`src/rtl/seg_scan_capture.sv`:
```
// seg_scan_capture: snoops a multiplexed 7-segment scan bus and rebuilds
// the displayed HH:MM:SS digits as BCD, filtering blink and glitch frames.
//
// Ports:
//   clk, rst          clock; asynchronous active-high reset
//   seg_com[7:0]      active-low one-hot digit select (bit7 = digit0)
//   seg_data[7:0]     segments {a,b,c,d,e,f,g,dp}, active-high
//   digits[23:0]      captured BCD, digit0 in [23:20] .. digit5 in [3:0]
//   digit_blank[5:0]  digit i last accepted a blank pattern
//   time_valid        digits form a legal 00:00:00..23:59:59 time
//   frame_done        pulse: all six digits accepted in one frame
//   upd               pulse: a digit register changed
//   com_err           pulse: more than one select line low
//   link_lost         level: no valid select for LOST_TIMEOUT cycles
module seg_scan_capture #(
  parameter int STABLE_CNT   = 2,
  parameter int LOST_TIMEOUT = 64
) (
  input  logic        clk,
  input  logic        rst,
  input  logic [7:0]  seg_com,
  input  logic [7:0]  seg_data,
  output logic [23:0] digits,
  output logic [5:0]  digit_blank,
  output logic        time_valid,
  output logic        frame_done,
  output logic        upd,
  output logic        com_err,
  output logic        link_lost
);

  localparam logic [3:0]  L_STB  = 4'(STABLE_CNT);
  localparam logic [11:0] L_LOST = 12'(LOST_TIMEOUT);

  logic [7:0]  r_com;
  logic [7:0]  r_data;
  logic [3:0]  r_cnt  [6];
  logic [7:0]  r_last [6];
  logic        r_acc;
  logic [2:0]  r_acc_idx;
  logic [7:0]  r_acc_pat;
  logic [4:0]  r_seen;
  logic [11:0] r_tmr;

  logic [7:0]  w_inv;
  logic        w_one;
  logic        w_multi;
  logic [2:0]  w_idx;
  logic        w_sel;
  logic [7:0]  w_pat;
  logic        w_same;
  logic [3:0]  w_cur;
  logic [3:0]  w_nxt;
  logic        w_hit;
  logic [3:0]  w_val;
  logic        w_blank;

  // Stage 2 classification of the registered select sample
  assign w_inv   = ~r_com;
  assign w_one   = (w_inv != 8'd0) &&
                   ((w_inv & (w_inv - 8'd1)) == 8'd0);
  assign w_multi = (w_inv != 8'd0) && !w_one;
  assign w_sel   = w_one && (w_idx < 3'd6);
  assign w_pat   = r_data & 8'hFE;

  always_comb begin
    w_idx = 3'd0;
    for (int k = 0; k < 8; k++) begin
      if (w_inv[7-k]) w_idx = 3'(k);
    end
  end

  // Stability filter next-state for the selected digit
  always_comb begin
    w_same = 1'b0;
    w_cur  = 4'd0;
    for (int i = 0; i < 6; i++) begin
      if (w_idx == 3'(i)) begin
        w_same = (r_last[i] == w_pat);
        w_cur  = r_cnt[i];
      end
    end
    if (!w_same)
      w_nxt = 4'd1;
    else if (w_cur == L_STB)
      w_nxt = L_STB;
    else
      w_nxt = w_cur + 4'd1;
    w_hit = w_sel && (w_nxt == L_STB);
  end

  always_ff @(posedge clk or posedge rst) begin
    if (rst) begin
      r_com     <= 8'hFF;
      r_data    <= 8'h00;
      com_err   <= 1'b0;
      link_lost <= 1'b1;
      r_tmr     <= 12'd0;
      r_acc     <= 1'b0;
      r_acc_idx <= 3'd0;
      r_acc_pat <= 8'h00;
      for (int i = 0; i < 6; i++) begin
        r_cnt[i]  <= 4'd0;
        r_last[i] <= 8'h00;
      end
    end else begin
      r_com   <= seg_com;
      r_data  <= seg_data;
      com_err <= w_multi;
      // Dropped (multi-select) samples are not activity
      if (w_one) begin
        r_tmr     <= 12'd0;
        link_lost <= 1'b0;
      end else if (r_tmr != L_LOST) begin
        r_tmr <= r_tmr + 12'd1;
        if (r_tmr + 12'd1 == L_LOST) link_lost <= 1'b1;
      end else begin
        link_lost <= 1'b1;
      end
      if (w_sel) begin
        for (int i = 0; i < 6; i++) begin
          if (w_idx == 3'(i)) begin
            r_cnt[i] <= w_nxt;
            if (!w_same) r_last[i] <= w_pat;
          end
        end
      end
      r_acc     <= w_hit;
      r_acc_idx <= w_idx;
      r_acc_pat <= w_pat;
    end
  end

  // Segment pattern to BCD; dp already masked
  always_comb begin
    w_blank = 1'b0;
    case (r_acc_pat)
      8'hFC:   w_val = 4'd0;
      8'h60:   w_val = 4'd1;
      8'hDA:   w_val = 4'd2;
      8'hF2:   w_val = 4'd3;
      8'h66:   w_val = 4'd4;
      8'hB6:   w_val = 4'd5;
      8'hBE:   w_val = 4'd6;
      8'hE0:   w_val = 4'd7;
      8'hFE:   w_val = 4'd8;
      8'hF6:   w_val = 4'd9;
      8'h00: begin
        w_val   = 4'hF;
        w_blank = 1'b1;
      end
      default: w_val = 4'hE;
    endcase
  end

  // Stage 3: commit accepted digit, frame tracking
  always_ff @(posedge clk or posedge rst) begin
    if (rst) begin
      digits      <= 24'hFFFFFF;
      digit_blank <= 6'b111111;
      frame_done  <= 1'b0;
      upd         <= 1'b0;
      r_seen      <= 5'd0;
    end else begin
      frame_done <= 1'b0;
      upd        <= 1'b0;
      if (r_acc) begin
        for (int i = 0; i < 6; i++) begin
          if (r_acc_idx == 3'(i)) begin
            if (w_blank) begin
              digit_blank[i] <= 1'b1;
              if (!digit_blank[i]) upd <= 1'b1;
            end else begin
              digits[23-4*i -: 4] <= w_val;
              digit_blank[i]      <= 1'b0;
              if (digit_blank[i] ||
                  digits[23-4*i -: 4] != w_val)
                upd <= 1'b1;
            end
          end
        end
        if (r_acc_idx == 3'd5) begin
          frame_done <= &r_seen;
          r_seen     <= 5'd0;
        end else begin
          for (int i = 0; i < 5; i++) begin
            if (r_acc_idx == 3'(i)) r_seen[i] <= 1'b1;
          end
        end
      end
    end
  end

  logic [3:0] w_d0, w_d1, w_d2, w_d3, w_d4, w_d5;
  logic       w_dec;

  assign {w_d0, w_d1, w_d2, w_d3, w_d4, w_d5} = digits;
  assign w_dec = (w_d0 <= 4'd9) && (w_d1 <= 4'd9) &&
                 (w_d2 <= 4'd9) && (w_d3 <= 4'd9) &&
                 (w_d4 <= 4'd9) && (w_d5 <= 4'd9);

  assign time_valid = w_dec && (digit_blank == 6'd0) &&
                      ((w_d0 < 4'd2) ||
                       (w_d0 == 4'd2 && w_d1 <= 4'd3)) &&
                      (w_d2 <= 4'd5) && (w_d4 <= 4'd5);

endmodule

```
`config.mk`:
```
export PLATFORM = asap7
export DESIGN_NAME = seg_scan_capture
export DESIGN_NICKNAME = d
export VERILOG_FILES = /design/src/rtl/seg_scan_capture.sv
export SDC_FILE = /design/constraint.sdc
export NUM_CORES = 1
export LEC_CHECK = 0
export ABC_AREA = 1
export BUFFER_PORTS_ARGS = -buffer_cell BUFx3_ASAP7_75t_R
export CAP_MARGIN = 20
export CORE_AREA = 1 1 24.1 18.6
export CORNER = WC
export CTS_CLUSTER_SIZE = 14
export DETAILED_ROUTE_END_ITERATION = 16
export DIE_AREA = 0 0 25.1 19.6
export PLACE_DENSITY = 0.49
export SLEW_MARGIN = 20
export SYNTH_ARGS = -nofsm -noshare
export SYNTH_HDL_FRONTEND = slang
export SYNTH_SLANG_ARGS = --single-unit
```
`constraint.sdc`:
```
# times in ps, capacitances in fF
create_clock -name clk -period 3650 [get_ports clk]
set_input_delay 730 -clock clk [delete_from_list [all_inputs] [get_ports clk]]
set_output_delay 730 -clock clk [all_outputs]
set_load 1 [all_outputs]
```
# Word-level counts from Yosys, hierarchy flattened
# Cells that the tools add are included.
# op_classes
eq_ne	38
order_cmp	11
bitwise_logic	4
reduce_logical	64
muxes	63
add_sub_neg	3
# op_table
cell	count
equality test 7 bit, second input constant	8
two-way mux 1 bit	45
one-hot mux 4 bit (11 select lines)	1
equality test 7 bit	6
AND reduction 3 bit	12
AND reduction 2 bit	17
two-way mux 4 bit	8
less-or-equal comparator 4 bit, second input constant	6
two-way mux 12 bit	2
!= test 4 bit	6
zero test 8 bit	2
two-way mux 3 bit	5
equality test 7 x 6 -> 1 bit, second input constant	2
logical AND 1 bit	14
adder 12 x 1 -> 12 bit, second input constant	1
equality test 12 x 7 -> 1 bit, second input constant	1
equality test 3 x 2 -> 1 bit, second input constant	4
equality test 3 bit, second input constant	4
equality test 4 x 2 -> 1 bit, second input constant	3
!= test 12 x 7 -> 1 bit, second input constant	1
nonzero test 2 bit	6
bitwise AND 8 bit	1
less-or-equal comparator 4 x 3 -> 1 bit, second input constant	2
NOT 8 bit	1
16 further kinds	25
# word_totals
ff_bits	144
word_cells	222

# Longest topological paths before layout
# Gate-level depths: netlist of the first run.
# logic_depth
depth_word	24
mapped_depth	15
mapped_depth_nobuf	14

# Least setup slack after synthesis of the first run
# Ideal clock, no wire load.
# synth_path
path_type	reg-to-output
startpoint	register digits[7]
endpoint	output port time_valid
path_stages_with_launch	4
required_ps	2920.0
slack_ps	2658.2
t_arrival_ps	261.8
cell_sequence	DFFASRHQNx1 -> AND4x1 -> AND5x1 -> AND5x1
# synth_between
elab_chain_cells	7
elab_cells_between_ends	8
# synth_rtl
item	line_no	source
start, declared	23	output logic [23:0] digits,
start signal, assigned by index	174	digits[23-4*i -: 4] <= w_val;
less-or-equal comparator 4 bit	200	(w_d4 <= 4'd9) && (w_d5 <= 4'd9);
logical AND 1 bit	199	(w_d2 <= 4'd9) && (w_d3 <= 4'd9) &&
logical AND 1 bit	200	
logical AND 1 bit (2 in series)	202	assign time_valid = w_dec && (digit_blank == 6'd0) &&
logical AND 1 bit	204	(w_d0 == 4'd2 && w_d1 <= 4'd3)) &&
logical AND 1 bit *	205	(w_d2 <= 4'd5) && (w_d4 <= 4'd5);
end, declared	25	output logic time_valid,
# Mark *: on every way between the ends. The rest lies on a longest branch, timed or not.

# Worst setup path after layout of the first run
# layout_path
startpoint	register digits[18]
endpoint	output port time_valid
# layout_between
elab_chain_cells	10
elab_cells_between_ends	13
# layout_rtl
item	line_no	source
less-or-equal comparator 4 bit	198	assign w_dec = (w_d0 <= 4'd9) && (w_d1 <= 4'd9) &&
logical AND 1 bit (2 in series)	198	
logical AND 1 bit (2 in series)	199	
logical AND 1 bit	200	
logical AND 1 bit	202	
logical AND 1 bit *	202	
logical AND 1 bit *	204	
logical AND 1 bit *	205	
# Marked as above.

==> results of run 1 <==
-- area by class of cell --
cell class / instances / area [um^2] / share of cell area [%]
clock inverters: 13 / 1.71 / 1.23
clock buffers: 19 / 5.66 / 4.08
tie cells: 143 / 6.25 / 4.51
well taps: 128 / 3.73 / 2.69
flip-flops and latches: 143 / 54.2 / 39.1
multi-input cells: 538 / 57.2 / 41.3
inverters: 109 / 4.84 / 3.49
repair buffers: 55 / 5.00 / 3.61
-- path summary, 6_finish.rpt --
path                       startpoint    endpoint  slack [ps]
min in group asynchronous         rst    r_tmr[4]         660
setup / recovery           digits[18]  time_valid        2497
hold reg to reg             r_seen[4]  frame_done          87
max in group asynchronous         rst    r_com[2]        2707
hold / removal              r_seen[4]  frame_done          87
setup reg to reg             r_com[2]  r_last[44]        2982
-- logic make-up (layout without fill, tap and decap cells) --
family / count (synthesis) / in the layout / synth area share (%)
adders and majority gates: 1 / 1 / 0.111
AOI/OAI and AO/OA: 160 / 160 / 13.9
and+or+nand+nor: 315 / 315 / 25.8
DFF: 143 / 143 / 45.7
other: 1 / 143 / 0.0369
buffers and inverters: 134 / 196 / 6.02
xor gates and xnor gates: 62 / 62 / 8.38
-- state kept, by name (all words and copies together) (netlist names) --
register / flops
r_last: 42
digits: 24
r_cnt: 24
r_tmr: 12
r_com: 8
r_acc_pat: 7
r_data: 7
digit_blank: 6
r_seen: 5
r_acc_idx: 3
com_err: 1
frame_done: 1
link_lost: 1
r_acc: 1
upd: 1
-- power by group through the flow --
stage	Clock [mW]	Combinational [mW]	Sequential, mW
final	0.0457	0.0116	0.0270
after CTS	0.0466	0.0116	0.0270
after global routing	0.0478	0.0124	0.0272
after detailed placement	0	0.0116	0.0275
after floorplan	0	0.0105	0.0270
after global placement	0	0.0115	0.0275
-- critical path, cell delays in order (launching register included) --
cell,delay [ps]
DFFASRHQNx1,98
INVx1,33
OA21x2,42
INVx1,12
AO32x1,37
AND5x1,57
BUFx3,29
-- stage by stage --
step / util (%) / std cells
CTS: 34.7 / 1146
detailed placement: 32.9 / 1114
global placement: 32.9 / 1114
global route: 34.8 / 1148
floorplan: - / 958
finish: 34.8 / 1148
-- placed cells by master (no fill, tap or decap), types with 14 or more instances in the layout --
cell	Yosys	layout
BUFx16f	0	16
NOR2x1	113	113
XOR2x2	34	34
XNOR2x2	28	28
AND2x2	20	20
NAND2x1	90	90
OAI21x1	14	14
OA21x2	48	48
INVx1	107	106
AOI21x1	21	21
AO21x1	64	64
DFFASRHQNx1	143	143
TIEHIx1	1	143
BUFx3	8	51
NAND3x1	18	18
AND3x1	24	24
-- metal layers --
metal / part of all wire, % / GRT usage, %
M2: 49 / 15.5
M3: 44 / 10.3
M4: 4.8 / 1.39
M5: 2.1 / 1.53
M6: 0 / 0
M7: 0 / 0
==> flow_metrics.env, run 1 <==
export IMPL_status="completed"
export IMPL_nFillCells=1899
export IMPL_yosysSeqAreaShare_pct=45.7
export IMPL_avgViaCountPerCell=6.36
export IMPL_nets=1025
export IMPL_start_util_pct=29.8
export IMPL_antennaDiodeCount=0
export IMPL_hold_path_depth=2
export IMPL_synth_avg_cell_area_um2=0.145
export IMPL_worst_slack_ps=2497
export IMPL_crit_type="flip-flop to primary output"
export IMPL_synth_common_cells="DFFASRHQNx1 (143), NOR2x1 (113), INVx1 (107), NAND2x1 (90), AO21x1 (64)"
export IMPL_cts_tree="built"
export IMPL_max_cap_viol_count=0
export IMPL_ir_drop_uv=250
export IMPL_crit_path_start_kind="flip-flop"
export IMPL_p_total_mw=0.0844
export IMPL_hp_class="flip-flop to flip-flop"
export IMPL_drtIter0Drc=108
export IMPL_dp_hpwl_mm=1.68
export IMPL_syn_area_um2=119
export IMPL_vias=7296
export IMPL_cts_sinks=143
export IMPL_end_kind="primary output"
export IMPL_grt_ovfl_total=0
export IMPL_num_rows=64
export IMPL_critPathRequiredTime_ps=2920
export IMPL_path_max_fanout=3
export IMPL_hold_viol=0
export IMPL_synth_ff_type="DFFASRHQNx1"
export IMPL_rsz0062_at_grt="no"
export IMPL_seqPwrFrac_pct=32.0
export IMPL_placed_area_um2=131
export IMPL_grt_pass1_vias=6620
export IMPL_setup_viol=0
export IMPL_setup_tns_ps=0
export IMPL_yosysMostFrequentCell="DFFASRHQNx1"
export IMPL_die_y_um=19.6
export IMPL_synth_seq_cells=143
export IMPL_m3_length_mm=1.00
export IMPL_area_growth_pct=16.9
export IMPL_slew_headroom_pct=25.8
export IMPL_synth_area_top_cells="DFFASRHQNx1 (46%), NOR2x1 (8.3%), NAND2x1 (6.6%)"
export IMPL_detailedPlace_worstSlack_ps=2605
export IMPL_synth_cells=816
export IMPL_clockBufferDepth=2
export IMPL_postCtsSetupBuffers=0
export IMPL_ys_types=40
export IMPL_fin_crit_sh_pct=31.6
export IMPL_internal_power_mw=0.0574
export IMPL_cts_resized_gates=0
export IMPL_die_area_um2=492
export IMPL_p_leak_nw=1520
export IMPL_finish_instance_area_um2=139
export IMPL_final_max_slew_viol_count=0
export IMPL_p_sw_mw=0.0254
export IMPL_finClkSkew_ps=12.4
export IMPL_fmax_mhz=867
export IMPL_clkSlewWorstSetupHoldPaths_ps=20
export IMPL_p_comb_share_pct=13.8
export IMPL_wl_per_cell_um=1.99
export IMPL_grt_pass1_wl_mm=3.61
export IMPL_gp_congestion=0.539
export IMPL_power_density_nw_per_um2=608
export IMPL_ys_warnings_count=1
export IMPL_cts_inserted_buffers=17
export IMPL_synth_top_area_share_pct=45.7
export IMPL_p_clk_share_pct=54.2
export IMPL_worst_pin_slew_ps=237
export IMPL_wirelength_m2_mm=1.13
export IMPL_ctsHoldBuffers=0
export IMPL_arrival_ps=423
export IMPL_ant_nets=0
export IMPL_period_needed_ps=1153
export IMPL_die_x_um=25.1
export IMPL_grt_util_all_layers_pct=5.84
export IMPL_routed_wl_mm=2.29
export IMPL_pin_count=53
export IMPL_reg2reg_depth=10
export IMPL_grt_max_degree=70
export IMPL_wl_m4_um=109
export IMPL_cts_root_buf="BUFx8"
export IMPL_portBuffers=51
export IMPL_dr_pass1_iters=3
export IMPL_layout_drive_gt1_share_pct=24.1
export IMPL_clk_latency_ps=117
export IMPL_drc=0
export IMPL_power_share_switching_pct=30.1
export IMPL_fin_hold_ws_ps=87.4
export IMPL_synth_top_area_cell="DFFASRHQNx1"
export IMPL_htreeDepth=4
export IMPL_async_reset_ff_share_pct=100
export IMPL_core_um2=398
(Power assumes the default switching activity.)
==> run 2: changes to the inputs <==
Settings changed: PLACE_DENSITY 0.49 to 0.51.
Clock period 3650 ps to 1000 ps, I/O delays scaled along.
==> run 2 against run 1 <==
Final cell count is 0.17% lower. Worst setup slack worse by 2200 ps. Routed wire length is 2.2% lower. Sequential power grew to 3.6 times the previous value. Register-to-register slack worse by 2700 ps. Via count is 1.4% higher. Combinational power grew to 3.4 times the previous value. Clock power grew to 3.7 times the previous value. Die area stayed put. Non-clock buffer count is 2 lower. Critical path depth is 4 higher. Power grew to 3.6 times the previous value.
==> flow_metrics.env, run 2 (same netlist as run 1, synthesis figures left out) <==
export IMPL_ant_nets=0
export IMPL_worst_pin_slew_ps=221
export IMPL_hp_start="seg_data[3]"
export IMPL_arrival_ps=747
export IMPL_grt_util_all_layers_pct=5.66
export IMPL_grt_pass1_vias=6460
export IMPL_start_util_pct=29.8
export IMPL_status="completed"
export IMPL_drc=0
export IMPL_postCtsSetupBuffers=0
export IMPL_path_buf_inv=0
export IMPL_crit_type="flip-flop to flip-flop"
export IMPL_dp_hpwl_mm=1.65
export IMPL_die_y_um=19.6
export IMPL_reg2reg_depth=10
export IMPL_r2r_setup_slack_ps=328
export IMPL_area_growth_pct=16.5
export IMPL_wl_per_cell_um=1.95
export IMPL_htreeDepth=4
export IMPL_cp_startpoint="r_com[2]"
export IMPL_final_cell_count_no_fill=1146
export IMPL_largest_reg_flops=42
export IMPL_clockBufferDepth=2
export IMPL_routed_wl_mm=2.24
export IMPL_reg_top3="r_last: 42 flops, digits: 24 flops, r_cnt: 24 flops"
export IMPL_nFillCells=1900
export IMPL_top_register="r_last"
export IMPL_critPathRequiredTime_ps=1076
export IMPL_path_depth=10
export IMPL_cp_top_family="simple AND/OR/NAND/NOR gates"
export IMPL_grt_ovfl_total=0
export IMPL_max_cap_viol_count=0
export IMPL_period_needed_ps=672
export IMPL_ir_drop_uv=1160
export IMPL_crit_path_max_incr_delay_ps=112
export IMPL_critPathSlowestCell="OR3x2"
export IMPL_drtIter0Drc=147
export IMPL_layout_common_cells="DFFASRHQNx1 (143), TIEHIx1 (143), NOR2x1 (113)"
export IMPL_core_um2=398
export IMPL_cts_tree="built"
export IMPL_cts_sinks=143
export IMPL_rsz0062_at_grt="no"
export IMPL_setup_viol=0
export IMPL_nets=1023
export IMPL_setup_tns_ps=0
export IMPL_p_leak_nw=1520
export IMPL_fin_crit_sh_pct=67.2
export IMPL_hp_class="input pin to flip-flop"
export IMPL_finClkSkew_ps=16.6
export IMPL_grt_max_degree=62
export IMPL_gp_congestion=0.549
export IMPL_ctsHoldBuffers=0
export IMPL_slew_headroom_pct=31.0
export IMPL_vias=7397
export IMPL_dp_cells=1114
export IMPL_path_max_fanout=14
export IMPL_portBuffers=51
export IMPL_final_max_slew_viol_count=0
export IMPL_antennaDiodeCount=0
export IMPL_crit_chain="NOR2x1 > NAND2x2 > NOR2x2 > NAND2x2 > NOR3x1 > AOI211x1 > NAND2x1 > OR3x2 > NAND2x1 > OA21x2"
export IMPL_power_density_nw_per_um2=2210
export IMPL_fmax_mhz=1490
export IMPL_cts_resized_gates=0
export IMPL_timing_rr_start="r_com[2]"
export IMPL_layout_drive_gt1_share_pct=24.0
export IMPL_die_x_um=25.1
export IMPL_num_rows=64
export IMPL_cts_root_buf="BUFx8"
export IMPL_clkSlewWorstSetupHoldPaths_ps=19
export IMPL_dr_pass1_iters=4
export IMPL_clk_latency_ps=120
export IMPL_die_area_um2=492
export IMPL_end_kind="flip-flop"
export IMPL_p_total_mw=0.306
export IMPL_hold_path_depth=1
export IMPL_crit_path_start_kind="flip-flop"
export IMPL_hold_viol=0
export IMPL_cts_inserted_buffers=17
export IMPL_avgViaCountPerCell=6.45
export IMPL_pin_count=53
export IMPL_grt_pass1_wl_mm=3.52
## run 2: cell count changes in the layout (fill, tap and decap cells not counted), sizes merged
cell / delta
BUF: +1
CKINVDC: -1
INV: -2
## run 2: report_power, final
group          total (mW)  internal (mW)  switching (mW)
clock               0.169          0.107          0.0622
sequential         0.0979         0.0912         0.00640
combinational      0.0389         0.0174          0.0204
## run 2: worst paths after layout
check,endpoint
worst max register to register,r_last[4]
worst max-delay path,r_last[4]
worst min-delay path,r_data[3]
min in group asynchronous,r_tmr[2]
max in group asynchronous,r_com[3]
worst min register to register,frame_done
## run 2: routing by layer
layer,vias up,global-route usage (%),routed length (um)
M2,4273,15.2,1090
M7,-,0,0
M1,2831,-,-
M5,0,1.30,41
M3,260,9.75,981
M6,0,0,0
M4,33,1.65,125
## run 2: per-stage QoR
stage | cell area (um^2) | setup slack, ps | hold slack (ps) | util [%]
6_report | 138 | 328 | 78.4 | 34.7
5_1_grt | 138 | 294 | 70.1 | 34.7
4_1_cts | 138 | 327 | 75.5 | 34.7
3_5_place_dp | 131 | 338 | 99.9 | 32.9
3_3_place_gp | 131 | 341 | 99.7 | 32.9
2_1_floorplan | 125 | 312 | 91.1 | -
## run 2: area by class of cell
cell class              instances  area, um^2  share of cell area (%)
clock buffers                  22        6.17                    4.46
clock inverters                10        1.11                   0.802
inverters                     109        4.87                    3.52
multi-input cells             538        57.2                    41.4
flip-flops and latches        143        54.2                    39.2
well taps                     128        3.73                    2.70
tie cells                     143        6.25                    4.52
repair buffers                 53        4.65                    3.36
==> run 3: changes to the inputs <==
Settings changed: ABC_AREA 1 to 0, CORE_AREA 1 1 24.1 18.6 to 1 1 23.5 18.1, DIE_AREA 0 0 25.1 19.6 to 0 0 24.5 19.1, PLACE_DENSITY 0.51 to 0.49.
Clock period 1000 ps to 650 ps, I/O delays scaled along.
==> run 3 against run 2 <==
Sequential share of layout area is 1.6 points higher. Via count fell by 0.38%. Worst hold slack got worse by 66 ps. Routed wire length increased by 4.6%. Critical endpoint is now upd. First-iteration DRC count up 37%. Power rose by 61%. Fmax rose by 7.2%. Synthesized cell count fell by 13%. Largest cell class is now sequential cells. Final area down 4.0%. Clock power up 49%. Final cell count shrank 8.0%. Synthesized area fell by 5.6%.
==> flow_metrics.env, run 3 <==
export IMPL_synth_avg_cell_area_um2=0.159
export IMPL_setup_viol=0
export IMPL_reg2reg_depth=9
export IMPL_ir_drop_uv=1540
export IMPL_cts_root_buf="BUFx8"
export IMPL_layout_drive_gt1_share_pct=35.7
export IMPL_timing_rr_start="r_acc_pat[6]"
export IMPL_yosysMostFrequentCell="DFFASRHQNx1"
export IMPL_grt_ovfl_total=0
export IMPL_fin_crit_sh_pct=96.4
export IMPL_end_kind="flip-flop"
export IMPL_vias=7369
export IMPL_num_rows=63
export IMPL_detailedPlace_worstSlack_ps=31.3
export IMPL_die_x_um=24.5
export IMPL_antennaDiodeCount=0
export IMPL_worst_pin_slew_ps=208
export IMPL_finClkSkew_ps=9.15
export IMPL_cts_inserted_buffers=17
export IMPL_top_register="r_last"
export IMPL_synth_compound_gate_area_share_pct=20.2
export IMPL_layout_common_cells="DFFASRHQNx1 (143), TIEHIx1 (143), OA21x2 (88)"
export IMPL_die_area_um2=468
export IMPL_worst_slack_ps=23.6
export IMPL_avgViaCountPerCell=6.99
export IMPL_grt_pass1_vias=6593
export IMPL_dr_pass1_iters=4
export IMPL_drtIter0Drc=201
export IMPL_hp_class="input pin to flip-flop"
export IMPL_routed_wl_mm=2.34
export IMPL_p_total_mw=0.492
export IMPL_synth_common_cells="DFFASRHQNx1 (143), OA21x2 (88), INVx1 (66), XNOR2x2 (50), NAND2x1 (45)"
export IMPL_critPathRequiredTime_ps=750
export IMPL_gp_congestion=0.543
export IMPL_core_um2=382
export IMPL_path_max_fanout=6
export IMPL_ant_nets=0
export IMPL_clkSlewWorstSetupHoldPaths_ps=21
export IMPL_wl_per_cell_um=2.22
export IMPL_hold_path_end="r_data[1]"
export IMPL_synthSimpleGateAreaFrac_pct=15.3
export IMPL_reg_top3="r_last: 42 flops, digits: 24 flops, r_cnt: 24 flops"
export IMPL_portBuffers=51
export IMPL_cts_resized_gates=0
export IMPL_synth_area_top_cells="DFFASRHQNx1 (48%), OA21x2 (8.0%), XNOR2x2 (7.2%)"
export IMPL_p_leak_nw=1510
export IMPL_crit_path_start_kind="flip-flop"
export IMPL_die_y_um=19.1
export IMPL_status="completed"
export IMPL_hold_viol=0
export IMPL_pin_count=53
export IMPL_grt_pass1_wl_mm=3.67
export IMPL_yosysSeqAreaShare_pct=48.4
export IMPL_clockBufferDepth=2
export IMPL_postCtsSetupBuffers=0
export IMPL_drc=0
export IMPL_grt_util_all_layers_pct=6.29
export IMPL_slew_headroom_pct=35.0
export IMPL_power_density_nw_per_um2=3700
export IMPL_synthAdderAreaFrac_pct=0.234
export IMPL_ys_types=43
export IMPL_nets=933
export IMPL_hold_path_depth=1
export IMPL_largest_reg_flops=42
export IMPL_grt_max_degree=72
export IMPL_synth_xor_area_share_pct=10.1
export IMPL_synth_cells=706
export IMPL_synth_ff_type="DFFASRHQNx1"
export IMPL_period_needed_ps=626
export IMPL_start_util_pct=29.3
export IMPL_arrival_ps=726
export IMPL_area_growth_pct=18.5
export IMPL_cts_sinks=143
export IMPL_setup_tns_ps=0
export IMPL_final_max_slew_viol_count=0
export IMPL_synth_seq_cells=143
export IMPL_rsz0062_at_grt="no"
export IMPL_async_reset_ff_share_pct=100
export IMPL_fin_hold_ws_ps=12.7
export IMPL_hp_start="seg_data[1]"
export IMPL_cts_tree="built"
export IMPL_syn_area_um2=112
export IMPL_max_cap_viol_count=0
export IMPL_clk_latency_ps=115
export IMPL_htreeDepth=4
export IMPL_synth_top_area_share_pct=48.4
export IMPL_r2r_setup_slack_ps=24
export IMPL_synth_top_area_cell="DFFASRHQNx1"
export IMPL_fmax_mhz=1600
export IMPL_regToRegEndpoint="upd"
export IMPL_crit_type="flip-flop to flip-flop"
export IMPL_dp_hpwl_mm=1.69
export IMPL_ctsHoldBuffers=0
export IMPL_ys_warnings_count=1
export IMPL_synth_comb_area_leader="compound AO/OA/AOI/OAI gates"
-- run 3: cell count changes after synthesis, moves of 10 or more --
cell,delta
AO21x1,-36
BUFx2,+11
AOI21x1,+19
AND4x1,+10
NOR2x1,-91
XOR2x2,-18
INVx1,-41
OR2x2,+14
OA21x2,+40
NAND3x1,-17
XNOR2x2,+22
OR3x1,+12
NAND2x1,-45
-- run 3: per-layer routing --
layer | vias up | routed length [um] | global-route usage, %
M1 | 2691 | - | -
M7 | - | 0 | 0
M5 | 0 | 39 | 1.25
M6 | 0 | 0 | 0
M4 | 52 | 150 | 2.00
M2 | 4345 | 1120 | 17.2
M3 | 281 | 1030 | 10.6
-- run 3: metrics by stage --
step / instance area, um^2 / util, % / std cells
after floorplan: 118 / - / 848
after global placement: 126 / 32.9 / 1022
after detailed placement: 126 / 32.9 / 1022
after CTS: 133 / 34.7 / 1054
after global routing: 133 / 34.7 / 1054
final: 133 / 34.7 / 1054
-- run 3: cells by family after synthesis --
family,count (synthesis)
buffers and inverters,105
flip-flops,143
other,1
AO/OA/AOI/OAI,203
adder cells (fa/ha/maj),2
AND/OR/NAND/NOR,182
XOR/XNOR,70
-- run 3: worst max path at each step --
stage                                 to    startpoint  slack (ps)
after floorplan           digit_blank[0]           rst          32
after global placement               upd  r_acc_pat[7]          33
after detailed placement             upd  r_acc_pat[6]          31
after CTS                            upd  r_acc_pat[6]          25
after global routing          r_last[13]      r_com[1]           7
final                                upd  r_acc_pat[6]          24
-- run 3: area by class of cell --
class                      count  area, um^2
fill                        1789         249
inverter                      66        2.96
tap                          126        3.67
multi-input combinational    457        51.3
tie                          143        6.25
clock inverter                11        1.01
timing repair buffer          87        7.45
sequential                   143        54.2
clock buffer                  21        5.83
-- run 3: worst max-delay path: stages (launching register included) --
cell and delay (ps):
DFFASRHQNx1 116, NOR2x2 40, AND5x1 45, OR4x1 67, OA211x2 76, BUFx6f 44
XNOR2x1 31, OR5x1 78, AO222x2 63, OA211x2 49
-- run 3: report_power, final --
group          switching (mW)  internal [mW]  total (mW)  leakage (nW)
registers              0.0128          0.152       0.165           287
clock network          0.0964          0.156       0.252           143
logic                  0.0336         0.0398      0.0744          1080
